### src/rtl/pe_broadcast_scheduler.sv
// Root-side scheduler for the activation broadcast phase: launches enabled PEs one at a
// time, waits for each completion packet, and reports layer completion, protocol errors and timeouts.
module pe_broadcast_scheduler #(
    parameter int NUM_PE            = 16,
    parameter int PE_IDX_WIDTH      = 4,
    parameter int DATA_WIDTH        = 16,
    parameter int ROUTER_ADDR_WIDTH = 16,
    parameter int TIMEOUT           = 4096,
    parameter int TO_CNT_WIDTH      = 13
) (
    input  logic                         clk,
    input  logic                         rst,
    input  logic                         layer_start,
    input  logic [NUM_PE-1:0]            pe_enable_mask,
    output logic [NUM_PE-1:0]            pe_start_calc,
    input  logic                         cpl_valid,
    output logic                         cpl_rdy,
    input  logic [ROUTER_ADDR_WIDTH-1:0] cpl_addr,
    input  logic [DATA_WIDTH-1:0]        cpl_data,
    output logic                         busy,
    output logic [PE_IDX_WIDTH-1:0]      cur_pe,
    output logic                         layer_done,
    output logic                         err_proto,
    output logic                         err_timeout
);

    typedef enum logic [1:0] {
        IDLE,
        LAUNCH,
        WAIT_CPL,
        DONE
    } state_t;

    localparam logic [TO_CNT_WIDTH-1:0] TO_LAST =
        TO_CNT_WIDTH'((TIMEOUT > 0) ? TIMEOUT - 1 : 0);

    state_t                    state_q, state_d;
    logic [NUM_PE-1:0]         pending_q, pending_d;
    logic [PE_IDX_WIDTH-1:0]   cur_pe_q, cur_pe_d;
    logic [TO_CNT_WIDTH-1:0]   to_cnt_q, to_cnt_d;
    logic                      err_proto_q, err_proto_d;
    logic                      err_timeout_q, err_timeout_d;

    logic [NUM_PE-1:0]         pending_clr;
    logic                      cpl_match;
    logic                      timeout_hit;
    logic                      unused_cpl_bits;

    // Only the address MSB and the index field of the data carry meaning here.
    assign unused_cpl_bits = ^{cpl_addr[ROUTER_ADDR_WIDTH-2:0],
                               cpl_data[DATA_WIDTH-1:PE_IDX_WIDTH]};

    // Lowest set bit of mask at or above index 'first'; callers guarantee one exists.
    function automatic logic [PE_IDX_WIDTH-1:0] find_lowest(
        input logic [NUM_PE-1:0] mask,
        input int unsigned       first
    );
        logic                    found;
        logic [PE_IDX_WIDTH-1:0] idx;
        found = 1'b0;
        idx   = '0;
        for (int unsigned i = 0; i < NUM_PE; i++) begin
            if (!found && i >= first && mask[i]) begin
                found = 1'b1;
                idx   = PE_IDX_WIDTH'(i);
            end
        end
        return idx;
    endfunction

    assign pending_clr = pending_q & ~(NUM_PE'(1) << cur_pe_q);
    assign cpl_match   = (state_q == WAIT_CPL) && cpl_valid
                         && cpl_addr[ROUTER_ADDR_WIDTH-1]
                         && (cpl_data[PE_IDX_WIDTH-1:0] == cur_pe_q);
    assign timeout_hit = (TIMEOUT > 0) && (state_q == WAIT_CPL)
                         && !cpl_match && (to_cnt_q == TO_LAST);

    always_comb begin
        state_d       = state_q;
        pending_d     = pending_q;
        cur_pe_d      = cur_pe_q;
        to_cnt_d      = to_cnt_q;
        err_proto_d   = err_proto_q;
        err_timeout_d = err_timeout_q;
        case (state_q)
            IDLE: begin
                if (layer_start) begin
                    pending_d     = pe_enable_mask;
                    err_proto_d   = 1'b0;
                    err_timeout_d = 1'b0;
                    if (|pe_enable_mask) begin
                        cur_pe_d = find_lowest(pe_enable_mask, 0);
                        state_d  = LAUNCH;
                    end else begin
                        cur_pe_d = '0;
                        state_d  = DONE;
                    end
                end
            end
            LAUNCH: begin
                to_cnt_d = '0;
                state_d  = WAIT_CPL;
            end
            WAIT_CPL: begin
                if (cpl_valid && !cpl_match) begin
                    err_proto_d = 1'b1;
                end
                if (timeout_hit) begin
                    err_timeout_d = 1'b1;
                end
                if (cpl_match || timeout_hit) begin
                    pending_d = pending_clr;
                    if (pending_clr == '0) begin
                        state_d = DONE;
                    end else begin
                        cur_pe_d = find_lowest(pending_clr, 32'(cur_pe_q) + 1);
                        state_d  = LAUNCH;
                    end
                end else if (TIMEOUT > 0) begin
                    to_cnt_d = to_cnt_q + 1'b1;
                end
            end
            DONE: begin
                state_d = IDLE;
            end
            default: begin
                state_d = IDLE;
            end
        endcase
    end

    always_ff @(posedge clk or negedge rst) begin
        if (!rst) begin
            state_q       <= IDLE;
            pending_q     <= '0;
            cur_pe_q      <= '0;
            to_cnt_q      <= '0;
            err_proto_q   <= 1'b0;
            err_timeout_q <= 1'b0;
        end else begin
            state_q       <= state_d;
            pending_q     <= pending_d;
            cur_pe_q      <= cur_pe_d;
            to_cnt_q      <= to_cnt_d;
            err_proto_q   <= err_proto_d;
            err_timeout_q <= err_timeout_d;
        end
    end

    always_comb begin
        pe_start_calc = '0;
        for (int unsigned i = 0; i < NUM_PE; i++) begin
            pe_start_calc[i] = (state_q == LAUNCH) && (cur_pe_q == PE_IDX_WIDTH'(i));
        end
    end

    assign cpl_rdy     = (state_q == WAIT_CPL);
    assign busy        = (state_q == LAUNCH) || (state_q == WAIT_CPL);
    assign layer_done  = (state_q == DONE);
    assign cur_pe      = cur_pe_q;
    assign err_proto   = err_proto_q;
    assign err_timeout = err_timeout_q;

endmodule

### config.mk
export PLATFORM = ihp-sg13g2
export DESIGN_NAME = pe_broadcast_scheduler
export DESIGN_NICKNAME = d
export VERILOG_FILES = /design/src/rtl/pe_broadcast_scheduler.sv
export SDC_FILE = /design/constraint.sdc
export NUM_CORES = 1
export LEC_CHECK = 0
export ABC_AREA = 1
export BUFFER_PORTS_ARGS = -buffer_cell sg13g2_buf_4
export CELL_PAD_IN_SITES_DETAIL_PLACEMENT = 1
export CELL_PAD_IN_SITES_GLOBAL_PLACEMENT = 2
export CORE_ASPECT_RATIO = 0.8
export CORE_MARGIN = 20
export CORE_UTILIZATION = 32
export DETAILED_ROUTE_END_ITERATION = 10
export PLACE_DENSITY = 0.86
export SYNTH_ARGS = -nofsm -noshare
export SYNTH_HDL_FRONTEND = slang
export SYNTH_SLANG_ARGS = --single-unit
export TNS_END_PERCENT = 50
### constraint.sdc
create_clock -name clk -period 2.3 [get_ports clk]
set_input_delay 0.46 -clock clk [delete_from_list [all_inputs] [get_ports clk]]
set_output_delay 0.46 -clock clk [all_outputs]
set_load 0.005 [all_outputs]
==> Implementation_results.wiki, run 1 <==
{| class="wikitable"
! Metric !! Value
|-
| Die area || 27300 um2
|-
| Crit path capture type || register
|-
| Clock buffer count from CTS || 9
|-
| Core area || 14700 um2
|-
| CP max stage delay || 0.29 ns
|-
| Routed wirelength normalized by instance count || 26.2 um
|-
| Sequential standard cell area || 1810 um2
|-
| Number of logic stages on the critical path including buffering || 16
|-
| Number of DRC violations after detailed-routing iteration 0 || 121
|-
| DIE WIDTH || 180 um
|-
| Worst slew margin relative to its limit || 84.6%
|-
| Average footprint of a synthesized cell || 12.0 um2
|-
| Data arrival time of the worst path || 2.09 ns
|-
| Die H || 152 um
|-
| Run status || complete, no violations
|-
| Clock-pin slew reported for the worst setup and hold paths after clock tree synthesis || 0.03 ns
|-
| Post-placement cell count || 481
|-
| Initial antenna violation count || 0
|-
| Endpoint of the most critical register-to-register path || cur_pe[1]
|-
| Slowest cell on the critical path || sg13g2_dfrbpq_1
|-
| Final cell count without fillers || 493
|-
| Total Wirelength || 12.9 mm
|-
| Pin count of the biggest net entering global routing || 9
|-
| Clock tree from TritonCTS || done
|-
| Area used by multi-input combinational logic || 2650 um2
|-
| Detailed placement HPWL || 11.1 mm
|-
| Via count of the first global-routing pass || 3203
|-
| Hold Fails Final Rpt || 0
|-
| Cell family with most CP delay || simple AND/OR/NAND/NOR gates
|-
| Classification of the worst-slack hold path || register to register
|-
| Worst setup path startpoint || cur_pe[0]
|-
| FP Rows || 28
|-
| Final standard cell area without fillers || 5990 um2
|-
| Final ANT Viol Nets || 0
|-
| Depth of the worst register-to-register path || 16
|-
| Achievable clock frequency || 487 MHz
|-
| Main area contributors after synthesis || sg13g2_dfrbpq_1 (36%), sg13g2_nand2_1 (9.3%), sg13g2_nor2_1 (7.5%)
|-
| Synth warn || 1
|-
| Initial standard-cell utilization of the core || 34.0%
|-
| Tapcells || 0
|-
| CTS sink count || 37
|-
| Number of failing setup endpoints in the final timing report || 0
|-
| Number of max-fanout violations in the final report || 0
|-
| Clock latency on the worst-skew pair || 0.17 ns
|-
| Antenna fix cells || 0
|-
| Peak supply drop || 4.10 mV
|-
| Count of H-tree levels built during CTS || 3
|-
| # resized after CTS || 0
|-
| Vias after detailed routing || 2867
|-
| Critical path peak fanout || 7
|-
| R2R Setup Slk || 0.25 ns
|-
| Setup bufs post-CTS || 0
|-
| Number of pins exceeding their max-slew limit in the final report || 0
|-
| Remaining design rule violation count || 0
|-
| Worst reg2reg startpoint || cur_pe[0]
|-
| RSZ-0062 raised after global routing || false
|-
| Sequential area share after synthesis || 36.2%
|-
| Number of distinct library cells after synthesis || 29
|-
| Wire length of the first global-routing pass || 20.4 mm
|-
| Post-cts hold buffer count || 0
|-
| Post-Place Cell Area || 5760 um2
|-
| Post-synthesis cell count || 416
|-
| Fraction of the cycle the final worst path needs || 89.3%
|-
| WP data required || 2.34 ns
|-
| Worst hold stages || 2
|-
| Fraction of final layout cells with drive strength greater than 1 || 15.4%
|-
| Hold Path Origin || err_timeout
|-
| Total power per unit cell area || 533 nW/um2
|-
| Final weighted congestion in routability-driven placement || 0.484
|-
| Slew at the pin with the worst max-slew slack || 0.386 ns
|-
| FF+latch count, synth || 37
|-
| Static leakage || 525 nW
|-
| Number of top-level pins || 77
|-
| Overall routing resource usage || 6.55%
|-
| Most common cell after layout, fill and taps aside || sg13g2_inv_1
|-
| CP endpoint || cur_pe[1]
|-
| Cell accounting for the most synthesized area || sg13g2_dfrbpq_1
|-
| Port Buffers || 49
|-
| Commonest register cell after synthesis || sg13g2_dfrbpq_1
|-
| Share of the synthesized area in the top cell type || 36.2%
|-
| Setup Skew || 0.00444 ns
|-
| Number of buffers and inverters on the critical path || 3
|-
| Area added between synthesis and finish || 19.6%
|-
| Final min period || 2.05 ns
|-
| Post-synth design cell area || 5010 um2
|-
| Most frequent cells in the layout || sg13g2_inv_1 (69), sg13g2_nand2_1 (64), sg13g2_nor2_1 (52), sg13g2_buf_4 (49), sg13g2_a21oi_1 (38)
|-
| Final global-route overflow total || 0
|-
| Layout fillers || 1122
|-
| Via-per-instance ratio || 5.82
|-
| Most used cell along the critical path || sg13g2_nand2_1
|-
| Synthesized netlist net count || 468
|-
| Setup crit start kind || register
|-
| CTS Root Cell || sg13g2_buf_8
|-
| Number of iterations in the first detailed-routing pass || 4
|-
| Crit path cell chain || inv_1 > nor2_1 > nand2_1 > inv_1 > nor2_1 > inv_1 > nor2_1 > nor3_2 > nand4_1 > nor3_1 > nand2_1 > nor2_1 > nand2_1 > nand2_1 > nand2_1 > o21ai_1
|-
| Number of maximum-capacitance violations || 0
|-
| Fin nets || 544
|-
| Setup TNS || 0 ns
|-
| Start-to-end type of the worst setup path || register to register
|-
| Buffers from clock root to sink, at most || 2
|}
==> synthesized netlist by cell type (2+ instances only) <==
master / instances
sg13g2_nor2_2: 7
sg13g2_and3_1: 2
sg13g2_mux2_1: 3
sg13g2_nor3_1: 19
sg13g2_nand2b_1: 14
sg13g2_nor4_1: 5
sg13g2_nor2_1: 52
sg13g2_buf_2: 3
sg13g2_a21o_1: 6
sg13g2_xnor2_1: 3
sg13g2_buf_8: 4
sg13g2_inv_1: 66
sg13g2_nor2b_1: 9
sg13g2_and2_1: 3
sg13g2_nand2_1: 64
sg13g2_buf_1: 5
sg13g2_a21oi_1: 38
sg13g2_nand2_2: 8
sg13g2_nand4_1: 11
sg13g2_nand3_1: 21
sg13g2_o21ai_1: 29
sg13g2_dfrbpq_1: 37
==> per-layer routing <==
metal | global-route usage, % | wire length [um]
Metal2 | 14.7 | 6350
Metal4 | 0 | 158
Metal3 | 11.7 | 6400
Metal5 | 0 | 0
==> report_power, final <==
part | switching, mW | internal (mW) | total [mW]
registers | 0.102 | 1.18 | 1.29
clock network | 0.176 | 0.291 | 0.467
logic | 0.917 | 0.522 | 1.44
total | 1.19 | 2.00 | 3.19
==> worst min path at each step <==
stage,endpoint,slack (ns)
3_5_place_dp,pending_q[5],0.28
5_1_grt,err_timeout,0.31
2_1_floorplan,pending_q[6],0.27
3_3_place_gp,pending_q[6],0.28
6_report,err_timeout,0.29
4_1_cts,pending_q[5],0.29
==> worst reg2reg max path, stage delays in order (launching register included) <==
cell,delay (ns)
sg13g2_dfrbpq_1,0.29
sg13g2_inv_1,0.07
sg13g2_nor2_1,0.16
sg13g2_nand2_1,0.18
sg13g2_inv_1,0.06
sg13g2_nor2_1,0.05
sg13g2_inv_1,0.06
sg13g2_nor2_1,0.08
sg13g2_nor3_2,0.16
sg13g2_nand4_1,0.18
sg13g2_nor3_1,0.17
sg13g2_nand2_1,0.08
sg13g2_nor2_1,0.11
sg13g2_nand2_1,0.07
sg13g2_nand2_1,0.05
sg13g2_nand2_1,0.05
sg13g2_o21ai_1,0.08
==> layout make-up <==
class	instances	share of cell area (%)
multi-input combinational	299	44.3
sequential	37	30.3
timing repair buffer	78	15.4
inverter	67	6.12
clock buffer	9	3.55
clock inverter	3	0.273
==> flip-flops by register name, indices dropped and copies added (netlist names) <==
signal / cells
cur_pe: 4
err_proto: 1
err_timeout: 1
pending_q: 16
state_q: 2
to_cnt_q: 13
==> stage by stage <==
stage               worst slack, ns  utilization, %  power [mW]  hold WS, ns
CTS                           0.244            40.6        3.21        0.293
global route                0.00934            40.6        3.44        0.307
finish                        0.245            40.6        3.19        0.290
floorplan                     0.705               -        2.25        0.267
global placement              0.284            39.1        2.70        0.278
detailed placement            0.264            39.1        2.74        0.285
==> logic make-up (layout without fill, tap and decap cells) <==
kind of cell	after synthesis	after routing	synth area share (%)
muxes	3	3	1.09
xor gates and xnor gates	4	4	1.16
AOI/OAI and AO/OA	75	75	14.2
DFF	37	37	36.2
buffers and inverters	80	157	10.8
and+or+nand+nor	217	217	36.6
Note: power is estimated with default switching activity, not from simulation.
==> run 2, diff against run 1 <==
Settings changed: ABC_AREA 1 to default, CORE_UTILIZATION 32 to 33, PLACE_DENSITY 0.86 to 0.85.
==> run 2 against run 1 <==
Design area rose by 4.7%; register-to-register slack gained 0.24 ns; clock power about the same; fmax rose by 9.9%; setup slack improved by 0.18 ns; clock skew fell by 0.0020 ns; sequential share of layout area is 1.4 points lower; final cell count did not move; critical endpoint is now pe_start_calc[14]; first-iteration DRC count is 36% higher; synthesized cell count up 2.6%; via count up 11%; sequential cell count did not move.
==> Implementation_results.wiki, run 2 <==
{| class="wikitable"
! Metric !! Value
|-
| Run status || complete, no violations
|-
| Number of DRC violations after detailed-routing iteration 0 || 165
|-
| Overall routing resource usage || 6.89%
|-
| Via count of the first global-routing pass || 3407
|-
| Slowest cell on the critical path || sg13g2_dfrbpq_1
|-
| CTS Root Cell || sg13g2_buf_8
|-
| Number of maximum-capacitance violations || 0
|-
| Peak supply drop || 7.46 mV
|-
| Die H || 154 um
|-
| Share of the synthesized area in the top cell type || 33.6%
|-
| Data arrival time of the worst path || 1.41 ns
|-
| Top reg by flops || pending_q
|-
| Number of max-fanout violations in the final report || 0
|-
| Pin count of the biggest net entering global routing || 9
|-
| Clock-pin slew reported for the worst setup and hold paths after clock tree synthesis || 0.03 ns
|-
| # resized after CTS || 0
|-
| Most frequent cells in the layout || sg13g2_o21ai_1 (77), sg13g2_a21oi_1 (52), sg13g2_buf_4 (49), sg13g2_nor2_1 (42), sg13g2_dfrbpq_1 (37)
|-
| Critical path peak fanout || 8
|-
| Tapcells || 0
|-
| Post-synth design cell area || 5400 um2
|-
| Crit path cell chain || buf_1 > and2_1 > buf_1 > nand2_1 > nor2_1 > buf_4
|-
| FP Rows || 29
|-
| Clock latency on the worst-skew pair || 0.17 ns
|-
| CP max stage delay || 0.27 ns
|-
| Classification of the worst-slack hold path || register to register
|-
| WP data required || 1.84 ns
|-
| Detailed placement HPWL || 11.8 mm
|-
| Post-cts hold buffer count || 0
|-
| Setup crit start kind || register
|-
| Cell family with most CP delay || buffers and inverters
|-
| Fin nets || 544
|-
| Total power per unit cell area || 580 nW/um2
|-
| Routed wirelength normalized by instance count || 29.0 um
|-
| Final weighted congestion in routability-driven placement || 0.539
|-
| Worst slew margin relative to its limit || 85.3%
|-
| Number of failing setup endpoints in the final timing report || 0
|-
| Cell accounting for the most synthesized area || sg13g2_dfrbpq_1
|-
| FF+latch count, synth || 37
|-
| Static leakage || 570 nW
|-
| Crit path capture type || output port
|-
| Core area || 15600 um2
|-
| Commonest cells in the synthesized netlist || sg13g2_o21ai_1 (77), sg13g2_a21oi_1 (52), sg13g2_nor2_1 (42)
|-
| Fraction of final layout cells with drive strength greater than 1 || 13.6%
|-
| RSZ-0062 raised after global routing || false
|-
| Synthesized netlist net count || 479
|-
| Fraction of the cycle the final worst path needs || 81.3%
|-
| Number of buffers and inverters on the critical path || 3
|-
| Setup Skew || 0.00240 ns
|-
| Sequential area share after synthesis || 33.6%
|-
| DIE WIDTH || 183 um
|-
| Wire length of the first global-routing pass || 22.5 mm
|-
| Count of H-tree levels built during CTS || 3
|-
| Amount of wire on Metal4 after detailed routing || 237 um
|-
| Vias after detailed routing || 3169
|-
| Average footprint of a synthesized cell || 12.6 um2
|-
| Number of flip-flops under the largest register name || 16
|-
| Metal3 routed WL || 7.19 mm
|-
| Clock tree from TritonCTS || done
|-
| Initial standard-cell utilization of the core || 34.5%
|-
| Initial antenna violation count || 0
|-
| Port Buffers || 49
|-
| Final min period || 1.87 ns
|-
| Total Wirelength || 14.3 mm
|-
| Main area contributors after synthesis || sg13g2_dfrbpq_1 (34%), sg13g2_o21ai_1 (13%), sg13g2_a21oi_1 (8.7%)
|-
| Area added between synthesis and finish || 16.1%
|-
| Final ANT Viol Nets || 0
|-
| Synth warn || 1
|-
| Post-synthesis cell count || 427
|-
| Die area || 28300 um2
|-
| Achievable clock frequency || 535 MHz
|-
| Hold WS || 0.300 ns
|-
| Commonest register cell after synthesis || sg13g2_dfrbpq_1
|-
| Setup TNS || 0 ns
|-
| Hold Fails Final Rpt || 0
|-
| Number of iterations in the first detailed-routing pass || 4
|-
| Fin worst setup slack || 0.430 ns
|-
| Number of top-level pins || 77
|-
| Most frequently used cell type in the post-synthesis netlist || sg13g2_o21ai_1
|-
| Worst slack at placement || 0.461 ns
|-
| Remaining design rule violation count || 0
|-
| Number of pins exceeding their max-slew limit in the final report || 0
|-
| Most used cell along the critical path || sg13g2_buf_1
|-
| Slew at the pin with the worst max-slew slack || 0.369 ns
|-
| Number of distinct library cells after synthesis || 30
|-
| Via-per-instance ratio || 6.43
|-
| Clock buffer count from CTS || 9
|-
| Most common cell after layout, fill and taps aside || sg13g2_o21ai_1
|-
| Buffers from clock root to sink, at most || 2
|-
| Metal2 routed wirelength after detailed routing || 6.88 mm
|-
| Start-to-end type of the worst setup path || register to output port
|-
| Setup bufs post-CTS || 0
|-
| Final global-route overflow total || 0
|-
| Antenna fix cells || 0
|-
| CTS sink count || 37
|}
run 2: changes by cell type in the layout (fill, tap and decap cells not counted), moves of 12 or more:
cell            change
sg13g2_or2_1       +12
sg13g2_a21oi_1     +14
sg13g2_inv_1       -37
sg13g2_nand2_1     -39
sg13g2_o21ai_1     +48
sg13g2_nand3_1     -14
run 2: worst paths after layout:
kind | from | endpoint | slack (ns) | depth (start not counted)
min reg2reg | to_cnt_q[11] | to_cnt_q[11] | 0.30 | 1
min in group asynchronous | rst | pending_q[0] | 0.50 | 1
min | to_cnt_q[11] | to_cnt_q[11] | 0.30 | 1
max reg2reg | cur_pe[0] | cur_pe[1] | 0.49 | 8
max | cur_pe[3] | pe_start_calc[14] | 0.43 | 6
max in group asynchronous | rst | to_cnt_q[9] | 1.25 | 3
run 2: kinds of logic (layout without fill, tap and decap cells):
| group | after synthesis | count (layout) | share of synthesized area [%] |
|---|---|---|---|
| compound gates | 151 | 151 | 26.6 |
| xor+xnor | 4 | 4 | 1.08 |
| buf+inv | 59 | 125 | 8.98 |
| flops | 37 | 37 | 33.6 |
| mux | 5 | 5 | 1.68 |
| simple gates | 171 | 171 | 28.1 |
run 2: metal layers:
layer   up-vias  GRT usage (%)  share of wire [%]
Metal5        -              0                  0
Metal4        0              0                1.7
Metal3       48           12.1                 50
Metal2     1487           15.9                 48
Metal1     1634              -                  -
run 2: layout make-up:
type	count	area, um2
Inverter	29	158
Timing Repair Buffer	84	965
Clock inverter	3	16.3
Clock buffer	9	212
Sequential cell	37	1810
Fill cell	1164	9360
Multi-Input combinational cell	331	3100
run 2: worst register-to-register path, stage by stage (launching register included):
cell and delay, ns:
sg13g2_dfrbpq_1 0.24, sg13g2_buf_1 0.22, sg13g2_nor2b_2 0.26, sg13g2_a22oi_1 0.13
sg13g2_o21ai_1 0.12, sg13g2_nand4_1 0.20, sg13g2_nor3_2 0.16, sg13g2_or2_1 0.17
sg13g2_mux2_1 0.18
run 2: power by group:
group,internal (mW),switching [mW]
registers,1.24,0.231
logic,0.679,1.01
clock network,0.291,0.179
total,2.21,1.42
run 2: stage by stage:
| step | std cells | cell area (um2) | util [%] | power, mW |
|---|---|---|---|---|
| final | 493 | 6270 | 40.1 | 3.63 |
| after detailed placement | 481 | 6040 | 38.6 | 3.15 |
| after global placement | 481 | 6040 | 38.6 | 3.10 |
| after floorplan | 427 | 5400 | - | 2.66 |
| after CTS | 493 | 6270 | 40.1 | 3.64 |
| after global routing | 493 | 6270 | 40.1 | 3.90 |
==> run 3, diff against run 2 <==
Settings changed: CORE_UTILIZATION 33 to 30, PLACE_DENSITY 0.85 to 0.82.
Clock period 2.3 ns to 1.5 ns, I/O delays scaled along.
==> run 3 against run 2 <==
Global-route usage is 0.21 points lower; sequential power is 51% higher; clock-buffer cell count stayed put; final cell count is 14% higher; highest routed layer unchanged.
==> Implementation_results.wiki, run 3 (synthesis gave the netlist of run 2 again) <==
{| class="wikitable"
! Metric !! Value
|-
| Clock-pin slew reported for the worst setup and hold paths after clock tree synthesis || 0.03 ns
|-
| Fraction of final layout cells with drive strength greater than 1 || 18.7%
|-
| Vias after detailed routing || 3400
|-
| Tapcells || 0
|-
| Number of pins exceeding their max-slew limit in the final report || 0
|-
| Buffers from clock root to sink, at most || 2
|-
| Wire length of the first global-routing pass || 23.7 mm
|-
| Core area || 17500 um2
|-
| Static leakage || 637 nW
|-
| Amount of wire on Metal4 after detailed routing || 259 um
|-
| Clock latency on the worst-skew pair || 0.17 ns
|-
| Crit path capture type || register
|-
| Clock tree from TritonCTS || done
|-
| Number of flip-flops under the largest register name || 16
|-
| R2R Setup Slk || 0.05 ns
|-
| Clock buffer count from CTS || 9
|-
| Detailed placement HPWL || 12.6 mm
|-
| Top reg by flops || pending_q
|-
| Classification of the worst-slack hold path || register to register
|-
| Fraction of the cycle the final worst path needs || 96.8%
|-
| Endpoint of the most critical register-to-register path || cur_pe[2]
|-
| FP Rows || 31
|-
| Total power per unit cell area || 884 nW/um2
|-
| DIE WIDTH || 190 um
|-
| Most common cell after layout, fill and taps aside || sg13g2_buf_1
|-
| Number of maximum-capacitance violations || 0
|-
| Run status || complete, no violations
|-
| Number of DRC violations after detailed-routing iteration 0 || 157
|-
| Hold Path Origin || to_cnt_q[9]
|-
| Remaining design rule violation count || 0
|-
| Initial standard-cell utilization of the core || 30.8%
|-
| Final global-route overflow total || 0
|-
| Final standard cell area without fillers || 7040 um2
|-
| Area added between synthesis and finish || 30.4%
|-
| Layout fillers || 1342
|-
| Post-Place Cell Area || 6490 um2
|-
| Number of top-level pins || 77
|-
| Overall routing resource usage || 6.68%
|-
| Die area || 30400 um2
|-
| Setup Skew || 0.00238 ns
|-
| Routed wirelength normalized by instance count || 27.0 um
|-
| RSZ-0062 raised after global routing || true
|-
| CTS Root Cell || sg13g2_buf_8
|-
| Port Buffers || 49
|-
| Total Wirelength || 15.2 mm
|-
| Critical path peak fanout || 8
|-
| Data arrival time of the worst path || 1.50 ns
|-
| Final min period || 1.45 ns
|-
| Metal3 routed WL || 7.42 mm
|-
| Achievable clock frequency || 689 MHz
|-
| Most frequent cells in the layout || sg13g2_buf_1 (81), sg13g2_o21ai_1 (77), sg13g2_buf_4 (53), sg13g2_a21oi_1 (50), sg13g2_nor2_1 (41)
|-
| Start-to-end type of the worst setup path || register to register
|-
| Final ANT Viol Nets || 0
|-
| Number of max-fanout violations in the final report || 0
|-
| WP data required || 1.55 ns
|-
| Setup crit start kind || register
|-
| Number of iterations in the first detailed-routing pass || 4
|-
| Slew at the pin with the worst max-slew slack || 0.377 ns
|-
| Post-cts hold buffer count || 0
|-
| Antenna fix cells || 0
|-
| CTS sink count || 37
|-
| Metal2 routed wirelength after detailed routing || 7.51 mm
|-
| Number of failing setup endpoints in the final timing report || 0
|-
| Peak supply drop || 8.30 mV
|-
| Fin nets || 613
|-
| Final weighted congestion in routability-driven placement || 0.529
|-
| Worst hold stages || 1
|-
| Worst reg2reg startpoint || cur_pe[2]
|-
| Pin count of the biggest net entering global routing || 9
|-
| Depth of the worst register-to-register path || 9
|-
| Die H || 160 um
|-
| Via count of the first global-routing pass || 3613
|-
| Via-per-instance ratio || 6.05
|-
| Initial antenna violation count || 0
|-
| Worst slew margin relative to its limit || 85.0%
|-
| Count of H-tree levels built during CTS || 3
|-
| Sink of the worst hold path || to_cnt_q[9]
|-
| Hold Fails Final Rpt || 0
|-
| Setup TNS || 0 ns
|}
==> run 3: worst max-delay path: stages (launching register included) <==
cell and delay (ns):
sg13g2_dfrbpq_2 0.20, sg13g2_buf_8 0.09, sg13g2_buf_8 0.08, sg13g2_nor2b_2 0.07, sg13g2_a22oi_1 0.09, sg13g2_o21ai_1 0.11, sg13g2_nand4_1 0.23, sg13g2_nor3_2 0.14
sg13g2_or2_1 0.15, sg13g2_mux2_1 0.18
==> run 3: how the worst max path moves through the flow <==
stage,from,slack [ns],endpoint
final,cur_pe[2],0.05,cur_pe[2]
after global routing,to_cnt_q[3],-0.07,pending_q[2]
after CTS,cur_pe[1],-0.01,to_cnt_q[9]
after detailed placement,cpl_data[0],-0.09,to_cnt_q[9]
after global placement,cpl_data[0],-0.06,to_cnt_q[9]
after floorplan,cur_pe[0],0.14,cur_pe[3]
==> run 3: layout make-up <==
class / count / area [um2] / share of cell area (%)
clock buffer: 9 / 212 / 3.02
inverter: 29 / 158 / 2.24
clock inverter: 3 / 16.3 / 0.232
multi-input combinational: 331 / 3160 / 44.8
sequential: 37 / 1820 / 25.9
timing repair buffer: 153 / 1670 / 23.8
==> run 3: what timing repair did <==
item | in CTS | in global routing
gates cloned | 0 | 0
setup buffers | 0 | 20
pin swaps | 1 | 25
setup endpoints to repair | 16 | 41
gates resized for setup | 4 | 28
==> run 3: report_power, final <==
part	total [mW]	switching (mW)	internal [mW]
registers	2.22	0.314	1.91
clock network	0.720	0.273	0.446
logic	3.28	1.78	1.50
total	6.22	2.37	3.85
==> run 3: stage by stage <==
stage / hold WS (ns) / instances / total power [mW] / utilization (%) / setup slack (ns)
2_1_floorplan: 0.270 / 427 / 4.07 / - / 0.140
3_3_place_gp: 0.285 / 530 / 5.09 / 37.0 / -0.0557
3_5_place_dp: 0.297 / 530 / 5.20 / 37.0 / -0.0925
4_1_cts: 0.306 / 542 / 5.94 / 38.3 / -0.0121
5_1_grt: 0.319 / 562 / 6.70 / 40.1 / -0.0667
6_report: 0.306 / 562 / 6.22 / 40.1 / 0.0487
==> run 3: routing by layer <==
layer	track usage (%)	share of wire (%)
Metal5	0	0
Metal4	0	1.7
Metal3	11.9	49
Metal2	15.1	49
